[src/rtl/seq_pattern_tx.sv]
// Serial pattern transmitter: sends an 8-bit pattern MSB first, each bit held DIV_COUNT clocks.
// Optional continuous looping while start stays high is enabled by defining SEQ_TX_LOOP_EN.
module seq_pattern_tx #(
  parameter int DIV_COUNT = 25000000
) (
  input  logic       clk,
  input  logic       rst,
  input  logic       start,
  input  logic       pause,
  input  logic [7:0] data,
  output logic       out_bit,
  output logic       out_valid,
  output logic       busy,
  output logic       done,
  output logic [6:0] seg,
  output logic [1:0] dbg_state
);

  localparam int TW = (DIV_COUNT > 2) ? $clog2(DIV_COUNT) : 1;
  localparam logic [TW-1:0] TICK_LAST = TW'(DIV_COUNT - 1);

  typedef enum logic [1:0] {
    S_IDLE  = 2'd0,
    S_SHIFT = 2'd1,
    S_DONE  = 2'd2
  } state_t;

  state_t          r_state;
  logic [7:0]      r_shift;
  logic [TW-1:0]   r_tick;
  logic [3:0]      r_remain;
  logic            r_done;
  logic            w_tick;
`ifdef SEQ_TX_LOOP_EN
  // Only the loop reload reads the captured copy of the pattern.
  logic [7:0]      r_pattern;
`endif

  assign w_tick = (r_tick == TICK_LAST);

  always_ff @(posedge clk or posedge rst) begin
    if (rst) begin
      r_state  <= S_IDLE;
      r_shift  <= 8'd0;
      r_tick   <= '0;
      r_remain <= 4'd0;
      r_done   <= 1'b0;
`ifdef SEQ_TX_LOOP_EN
      r_pattern <= 8'd0;
`endif
    end else begin
      r_done <= 1'b0;
      case (r_state)
        S_IDLE: begin
          if (start) begin
            r_shift  <= data;
`ifdef SEQ_TX_LOOP_EN
            r_pattern <= data;
`endif
            r_remain <= 4'd8;
            r_tick   <= '0;
            r_state  <= S_SHIFT;
          end
        end
        S_SHIFT: begin
          // pause freezes the whole frame, so a bit lasts DIV_COUNT unpaused clocks
          if (!pause) begin
            if (w_tick) begin
              r_tick <= '0;
              if (r_remain > 4'd1) begin
                r_shift  <= {r_shift[6:0], 1'b0};
                r_remain <= r_remain - 4'd1;
              end
`ifdef SEQ_TX_LOOP_EN
              else if (start) begin
                r_shift  <= r_pattern;
                r_remain <= 4'd8;
                r_done   <= 1'b1;
              end
`endif
              else begin
                r_remain <= 4'd0;
                r_state  <= S_DONE;
                r_done   <= 1'b1;
              end
            end else begin
              r_tick <= r_tick + 1'b1;
            end
          end
        end
        S_DONE: begin
          r_state <= S_IDLE;
        end
        default: begin
          r_state <= S_IDLE;
        end
      endcase
    end
  end

  // out_valid qualifies out_bit: when high, out_bit is a pattern bit; there is no
  // back-pressure, the consumer must accept every bit while out_valid is high.
  assign out_valid = (r_state == S_SHIFT);
  assign out_bit   = out_valid & r_shift[7];
  assign busy      = (r_state != S_IDLE);
  assign done      = r_done;
  assign dbg_state = r_state;

  always_comb begin
    seg = 7'b0111111;
    case (r_remain)
      4'd0: seg = 7'b1000000;
      4'd1: seg = 7'b1111001;
      4'd2: seg = 7'b0100100;
      4'd3: seg = 7'b0110000;
      4'd4: seg = 7'b0011001;
      4'd5: seg = 7'b0010010;
      4'd6: seg = 7'b0000010;
      4'd7: seg = 7'b1111000;
      4'd8: seg = 7'b0000000;
      default: seg = 7'b0111111;
    endcase
  end

endmodule

[config.mk]
export PLATFORM = asap7
export DESIGN_NAME = seq_pattern_tx
export DESIGN_NICKNAME = d
export VERILOG_FILES = /design/src/rtl/seq_pattern_tx.sv
export SDC_FILE = /design/constraint.sdc
export NUM_CORES = 1
export LEC_CHECK = 0
export BUFFER_PORTS_ARGS = -buffer_cell BUFx2_ASAP7_75t_R
export CAP_MARGIN = 10
export CELL_PAD_IN_SITES_DETAIL_PLACEMENT = 1
export CELL_PAD_IN_SITES_GLOBAL_PLACEMENT = 1
export CORE_UTILIZATION = 44
export CORNER = TC
export DETAILED_ROUTE_END_ITERATION = 16
export PLACE_DENSITY_LB_ADDON = 0.1
export SLEW_MARGIN = 20
export SYNTH_ARGS = -nofsm -noshare
export SYNTH_HDL_FRONTEND = slang
export SYNTH_SLANG_ARGS = --single-unit
[constraint.sdc]
# times in ps, capacitances in fF
create_clock -name clk -period 350 [get_ports clk]
set_clock_uncertainty 20 [all_clocks]
set_input_delay 52.5 -clock clk [delete_from_list [all_inputs] [get_ports clk]]
set_output_delay 52.5 -clock clk [all_outputs]
set_load 5 [all_outputs]
==> reports/metrics.cfg, run 1 <==
[timing]
tightest_slew_ps = 129.3
timing.final.crit_share_pct = 96.73
max_freq_mhz = 2954
slew_viol_final = 0
slew_headroom_pct = 59.60
hold_violations = 0
setup_viol = 0
setup_tns_ps = 0
min_period_ps = 338.6

[worst_setup_path]
reg2reg_from = r_tick[13]
critPathMaxFanout = 19
startpoint = dbg_state[0]
crit_required_ps = 278
critical_path_class = reg2out
end_kind = output port
start_kind = flop
arrival_ps = 266

[placed_design]
portBuffers = 24
place_congestion = 0.5298
hpwl_um = 500.1

[finish]
antenna_cells = 0
drive_gt1_share_pct = 30.63
mostFrequentLayoutCells = DFFASRHQNx1 (40), TIEHIx1 (40), BUFx2 (30)
utilization_pct = 54.74
nNetsFinal = 331
syn_to_final_growth_pct = 19.96

[logic_synthesis]
synthTopCellsByArea = DFFASRHQNx1 (43%), NAND2x1 (5.8%), AND3x1 (4.5%)
yosys_register_bits = 40
ys_seq_area_share_pct = 43.42
synth_top_cell_by_area = DFFASRHQNx1
synth.top_cell.area_share_pct = 43.42
synth_area_um2 = 34.92
yosysUniqueCellTypes = 30
postSynthAreaPerCell_um2 = 0.1449
synth_cells = 241
ys.warnings.count = 1

[clock_tree]
cts_made_buffers = 5
h-tree-depth = 2
clock_latency_ps = 55
cts_tree = built
clock-sinks = 40
root_buffer = BUFx2
cts.clk_slew.worst_paths_ps = 38
cts_max_path_buffers = 2

[route]
drt_iter0_drc = 93
finalWirelength_um = 688
first_pass_iters = 3
route.vias.total = 2600
drc = 0
viasPerCell = 6.771
antenna_left = 0
routedWlPerCell_um = 1.792

[global_routing]
grt_max_degree = 41
grt_first_pass_wirelength_um = 1134
grt_usage_pct = 7.269
grt_pass1_vias = 2398
grt_remaining_overflow = 0

[floorplanning]
core_area_um2 = 76.52
start_util_pct = 45.64
fp.dieW_um = 10.91
rows = 32
die_h_um = 10.91
dieArea_um2 = 119.0
io_pins = 25

[power]
powerDensity_nw_per_um2 = 9176
p_leak_nw = 33.33
ir_worst_vdd_mv = 2.174

[hold_path]
hp-class = in2reg
hp-start = data[0]

[run]
drv_cap = 0

[status]
outcome = completed

## power breakdown
part           internal, mW  switching [mW]  total [mW]
combinational        0.0685          0.0510       0.120
clock                0.0348          0.0450      0.0798
sequential            0.155          0.0302       0.185
total                 0.258           0.126       0.384
## critical path, cell delays in order, from the launching register on
cell,delay [ps]
DFFASRHQNx1,79
INVx1,25
NAND2x1,21
BUFx4f,40
NOR2x1,15
BUFx2,29
## cell usage after synthesis, drive strengths merged
cell type / count
OA31: 2
XOR2: 6
OR4: 14
AND2: 12
XNOR2: 3
OR5: 6
OAI22: 2
OA22: 1
INV: 18
NOR2: 6
AO32: 2
AND3: 18
OR2: 4
NAND2: 23
AOI21: 5
AOI211: 3
BUF: 15
AO221: 1
NOR3: 1
DFFASRHQN: 40
AOI22: 8
OR3: 17
OA21: 6
OAI21: 6
AO21: 11
TIEHI: 1
AND5: 1
AND4: 1
OA211: 8
## layer usage
layer / wire length (um) / up-vias / global-route usage [%]
M1: - / 976 / -
M2: 285 / 1506 / 16.46
M3: 350 / 95 / 15.05
M4: 36 / 23 / 1.872
M5: 15 / 0 / 1.875
M6: 0 / 0 / 0
M7: 0 / - / 0
## logic make-up after synthesis
family          count (synthesis)  synth area share (%)
other cells                     1                0.1253
buf+inv                        33                 5.804
flops                          40                 43.42
xor+xnor                        9                 4.134
compound gates                 55                 19.29
simple gates                  103                 27.22
## area by class of cell
class | count | area (um^2)
clock buffer | 7 | 0.7144
clock inverter | 1 | 0.07290
fill | 550 | 34.63
inverter | 18 | 0.7873
multi-input combinational | 167 | 17.70
sequential | 40 | 15.16
tap | 64 | 1.866
tie | 40 | 1.750
timing repair buffer | 47 | 3.835
## flip-flops by register name (all words and copies together) (netlist names)
name,flops
dbg_state,2
r_tick,25
done,1
r_shift,8
r_remain,4
## what timing repair did
item                                   4_1_cts  5_1_grt
hold buffers                                 1        0
endpoints found under the hold margin        1        0
setup endpoints to repair                    2        2
setup buffers                                1        2
gates resized for setup                      1        1
pin swaps                                    0        0
## stage by stage
step                      instances  instance area (um^2)  total power [mW]  hold WS (ps)  worst slack, ps
after floorplan                 280                 36.63            0.2816         34.13            7.513
after global placement          372                 40.72            0.3066         36.03            11.48
after detailed placement        372                 40.72            0.3083         36.74            1.476
after CTS                       382                 41.68            0.3856         8.677            3.274
after global routing            384                 41.89            0.3985         4.873         -0.06459
final                           384                 41.89            0.3844         9.291            11.44
## path summary, 6_finish.rpt
| check | endpoint | cells after the start | slack, ps |
|---|---|---|---|
| min reg2reg | r_shift[4] | 1 | 34 |
| max in group asynchronous | r_shift[6] | 3 | 262 |
| min in group asynchronous | r_tick[19] | 3 | 10 |
| min | r_shift[0] | 3 | 9 |
| max | out_bit | 5 | 11 |
| max reg2reg | r_tick[22] | 5 | 14 |
Note: power is estimated with default switching activity, not from simulation.
==> inputs of run 2 (changes only) <==
RECOVER_POWER = 100   (was default)
==> reports/metrics.cfg, run 2 (synthesis results as in run 1) <==
[status]
outcome = completed

[clock_tree]
h-tree-depth = 2
root_buffer = BUFx2
cts_tree = built
clock-sinks = 40
clock_latency_ps = 55
cts_made_buffers = 5
cts.clk_slew.worst_paths_ps = 38
cts_max_path_buffers = 2

[finish]
n_fill_cell = 554
multi_input_area_um2 = 17.70
mostFrequentLayoutCells = DFFASRHQNx1 (40), TIEHIx1 (40), BUFx2 (34)
finalInstanceArea_um2 = 41.83
nNetsFinal = 331
largestRegisters = r_tick x25, r_shift x8, r_remain x4
largest_register_ffs = 25
syn_to_final_growth_pct = 19.79
largest-register = r_tick
antenna_cells = 0
regArea_um2 = 15.16
drive_gt1_share_pct = 30.63

[power]
total_power_mw = 0.3844
switching_share_pct = 32.85
share_comb_of_total_power_pct = 31.1
powerDensity_nw_per_um2 = 9189
pwr-share-seq_pct = 48.2
power_switching_mw = 0.1263
p_leak_nw = 33.09
clockPowerShare_pct = 20.8
internal_power_mw = 0.2581
ir_worst_vdd_mv = 2.174

[global_routing]
grt_max_degree = 41
grt_usage_pct = 7.269
grt_first_pass_wirelength_um = 1134
grt_pass1_vias = 2398
grt_remaining_overflow = 0

[timing]
slew_headroom_pct = 42.63
min_period_ps = 337.8
setup_tns_ps = 0
timing.final.crit_share_pct = 96.52
hold_violations = 0
tightest_slew_ps = 183.6
slew_viol_final = 0
setup_viol = 0
max_freq_mhz = 2960
fin_ws_ps = 12.20
rsz0062_at_grt = false

[floorplanning]
start_util_pct = 45.64
core_area_um2 = 76.52
fp.dieW_um = 10.91
rows = 32
dieArea_um2 = 119.0
die_h_um = 10.91
io_pins = 25

[worst_setup_path]
path_cells = INVx1 -> NAND2x1 -> BUFx4f -> NOR2x1 -> BUFx2
r2r_slack_ps = 14
arrival_ps = 265
reg2reg_depth = 5
end_kind = output port
reg2reg_from = r_tick[13]
worst_path_max_delay_cell = DFFASRHQNx1
slowest_delay_ps = 79
critical_path_class = reg2out
crit_required_ps = 278
critPathMaxFanout = 19
start_kind = flop
worstReg2RegEnd = r_tick[22]

[placed_design]
place_congestion = 0.5298
portBuffers = 24
place_ws_ps = 1.476
placed_cell_area_um2 = 40.72
hpwl_um = 500.1

[route]
viasPerCell = 6.807
first_pass_iters = 3
finalWirelength_um = 688
antenna_left = 0
route.vias.total = 2614
routedWlPerCell_um = 1.792
drt_iter0_drc = 101
drc = 0

[hold_path]
min_to = r_shift[0]
hp-class = in2reg
hp-start = data[0]
hold_path_depth = 3

[run]
drv_cap = 0

## run 2: final cells by class
cell class              count  area share, %
multi-input cells         167          42.31
flip-flops and latches     40          36.25
repair buffers             47          9.028
well taps                  64          4.461
tie cells                  40          4.183
inverters                  18          1.882
clock buffers               7          1.708
clock inverters             1         0.1743
## run 2: power groups by stage
| stage | Sequential (mW) | Combinational (mW) | Clock, mW |
|---|---|---|---|
| after global routing | 0.187 | 0.126 | 0.0856 |
| after floorplan | 0.191 | 0.0903 | 0 |
| final | 0.185 | 0.119 | 0.0798 |
| after CTS | 0.185 | 0.120 | 0.0811 |
| after global placement | 0.189 | 0.117 | 0 |
| after detailed placement | 0.189 | 0.119 | 0 |
## run 2: critical path: cells and delay by family, from the launching register on
kind                   cells  cell delay, ps
flip-flops                 1              79
buffers and inverters      3              93
AND/OR/NAND/NOR            2              36
## run 2: timing repair
item	CTS	global route
setup buffers	1	2
cloned	0	0
endpoints found under the hold margin	1	0
endpoints found under the setup margin	2	2
hold buffers	1	0
resized for setup	1	1
## run 2: per-stage QoR
stage,hold slack [ps],utilization [%],instances
2_1_floorplan,34.13,-,280
3_5_place_dp,36.74,53.22,372
3_3_place_gp,36.03,53.22,372
6_report,9.291,54.67,384
4_1_cts,8.677,54.48,382
5_1_grt,4.873,54.67,384
## run 2: how the worst max path moves through the flow
stage | to | from | depth (start not counted) | slack, ps
final | out_bit | dbg_state[0] | 5 | 12
after global routing | out_bit | dbg_state[0] | 5 | 0.7
after CTS | out_bit | dbg_state[0] | 5 | 3
after detailed placement | r_shift[0] | r_tick[13] | 5 | 1
after global placement | r_shift[0] | r_tick[13] | 5 | 11
after floorplan | r_tick[11] | dbg_state[0] | 7 | 8
## run 2: metal layers
layer,up-vias,global-route usage [%],routed length (um)
M1,976,-,-
M2,1522,16.46,285
M3,93,15.05,350
M4,23,1.872,36
M5,0,1.875,15
M6,0,0,0
M7,-,0,0
==> inputs of run 3 (changes only) <==
CELL_PAD_IN_SITES_DETAIL_PLACEMENT = 0   (was 1)
==> reports/metrics.cfg, run 3 (synthesis results as in run 1) <==
[finish]
antenna_cells = 0
largest_register_ffs = 25
drive_gt1_share_pct = 31.06
syn_to_final_growth_pct = 20.67
n_fill_cell = 426
final_cells = 386
largest-register = r_tick
nNetsFinal = 333
mostFrequentLayoutCells = DFFASRHQNx1 (40), TIEHIx1 (40), BUFx2 (36)
largestRegisters = r_tick x25, r_shift x8, r_remain x4

[hold_path]
min_to = r_shift[0]
hp-class = in2reg
hp-start = data[0]
hold_path_depth = 3

[route]
drt_iter0_drc = 78
routedWlPerCell_um = 1.674
antenna_left = 0
drc = 0
first_pass_iters = 3
route.vias.total = 2549
viasPerCell = 6.604
finalWirelength_um = 646

[worst_setup_path]
crit_family = buffers and inverters
path_cells = INVx1 -> NAND2x1 -> BUFx4f -> NOR2x1 -> BUFx2
critPathMaxFanout = 19
arrival_ps = 262
reg2reg_depth = 5
critical_path_class = reg2out
r2r_slack_ps = 17
reg2reg_from = r_tick[13]
worst_path_max_delay_cell = DFFASRHQNx1
crit_required_ps = 278
critPathBufInv = 3
worstReg2RegEnd = r_tick[22]
slowest_delay_ps = 79
start_kind = flop
end_kind = output port

[power]
switching_share_pct = 31.36
share_comb_of_total_power_pct = 29.9
clockPowerShare_pct = 23.4
ir_worst_vdd_mv = 2.922
internal_power_mw = 0.2712
pwr-share-seq_pct = 46.7
power_switching_mw = 0.1239
powerDensity_nw_per_um2 = 9379
p_leak_nw = 33.66

[floorplanning]
start_util_pct = 45.64
die_h_um = 10.91
fp.dieW_um = 10.91
core_area_um2 = 76.52
io_pins = 25
rows = 32
dieArea_um2 = 119.0

[status]
outcome = completed

[run]
drv_cap = 0

[clock_tree]
clock_latency_ps = 54
clock-sinks = 40
cts.clk_slew.worst_paths_ps = 38
cts_max_path_buffers = 2
cts_made_buffers = 5
root_buffer = BUFx2
h-tree-depth = 2
cts_tree = built

[placed_design]
hpwl_um = 471.2
place_congestion = 0.5298
post-place-cells = 372
portBuffers = 24
place_ws_ps = 6.555

[timing]
rsz0062_at_grt = false
setup_tns_ps = 0
setup_viol = 0
tightest_slew_ps = 181.8
hold_violations = 0
max_freq_mhz = 2987
fin_ws_ps = 15.19
slew_headroom_pct = 43.20
slew_viol_final = 0
min_period_ps = 334.8
timing.final.crit_share_pct = 95.66

[global_routing]
grt_max_degree = 41
grt_remaining_overflow = 0
grt_first_pass_wirelength_um = 1080
grt_usage_pct = 6.872
grt_pass1_vias = 2282

==> run 3: worst reg2reg max path, stage by stage, from the launching register on <==
cell and delay, ps:
DFFASRHQNx1 74, OR4x1 57, OR5x1 65, OR5x1 56, XNOR2x2 30, OAI22x1 14
==> run 3: routing by layer <==
metal / vias to the layer above / share of wire [%] / wire [um] / global-route usage (%)
M7: - / 0 / 0 / 0
M3: 102 / 50 / 321 / 13.57
M1: 980 / - / - / -
M6: 0 / 0 / 0 / 0
M5: 0 / 2.5 / 16 / 1.701
M4: 21 / 5.6 / 36 / 1.772
M2: 1446 / 42 / 271 / 16.45
==> run 3: timing repair <==
item	in CTS	in global routing
hold buffers	1	0
setup buffers	3	2
hold endpoints to repair	1	0
cloned	0	0
setup endpoints to repair	1	8
gates resized for setup	0	2
==> run 3: cell type report <==
| type | count | area, um^2 | share of cell area [%] |
|---|---|---|---|
| Inverter | 18 | 0.7873 | 1.869 |
| Clock buffer | 8 | 0.9477 | 2.249 |
| Multi-Input combinational cell | 167 | 17.70 | 42.01 |
| Sequential cell | 40 | 15.16 | 35.99 |
| Tie cell | 40 | 1.750 | 4.152 |
| Timing Repair Buffer | 49 | 3.922 | 9.308 |
| Tap cell | 64 | 1.866 | 4.429 |
==> run 3: worst max-delay path by stage <==
stage,from,endpoint,slack (ps),cells past startpoint
floorplan,dbg_state[0],r_tick[11],8,7
global placement,r_tick[13],r_shift[0],11,5
detailed placement,r_tick[13],r_shift[0],7,5
CTS,r_tick[13],r_shift[0],1,5
global route,dbg_state[0],out_bit,2,5
finish,dbg_state[0],out_bit,15,5
==> run 3: per-stage QoR <==
stage                     instance area (um^2)  util [%]  power [mW]  hold WS (ps)
after floorplan                          36.63         -      0.2816         34.13
after global placement                   40.72     53.22      0.3066         36.03
after detailed placement                 40.72     53.22      0.3067         36.50
after CTS                                42.01     54.90      0.3966         9.012
after global routing                     42.14     55.07      0.4086         6.832
final                                    42.14     55.07      0.3952         10.50
==> run 3: power groups by stage <==
stage                     registers, mW  logic, mW  clock network [mW]
after CTS                         0.185      0.118              0.0936
after global routing              0.187      0.124              0.0982
after detailed placement          0.189      0.118                   0
after floorplan                   0.191     0.0903                   0
after global placement            0.189      0.117                   0
final                             0.185      0.118              0.0924
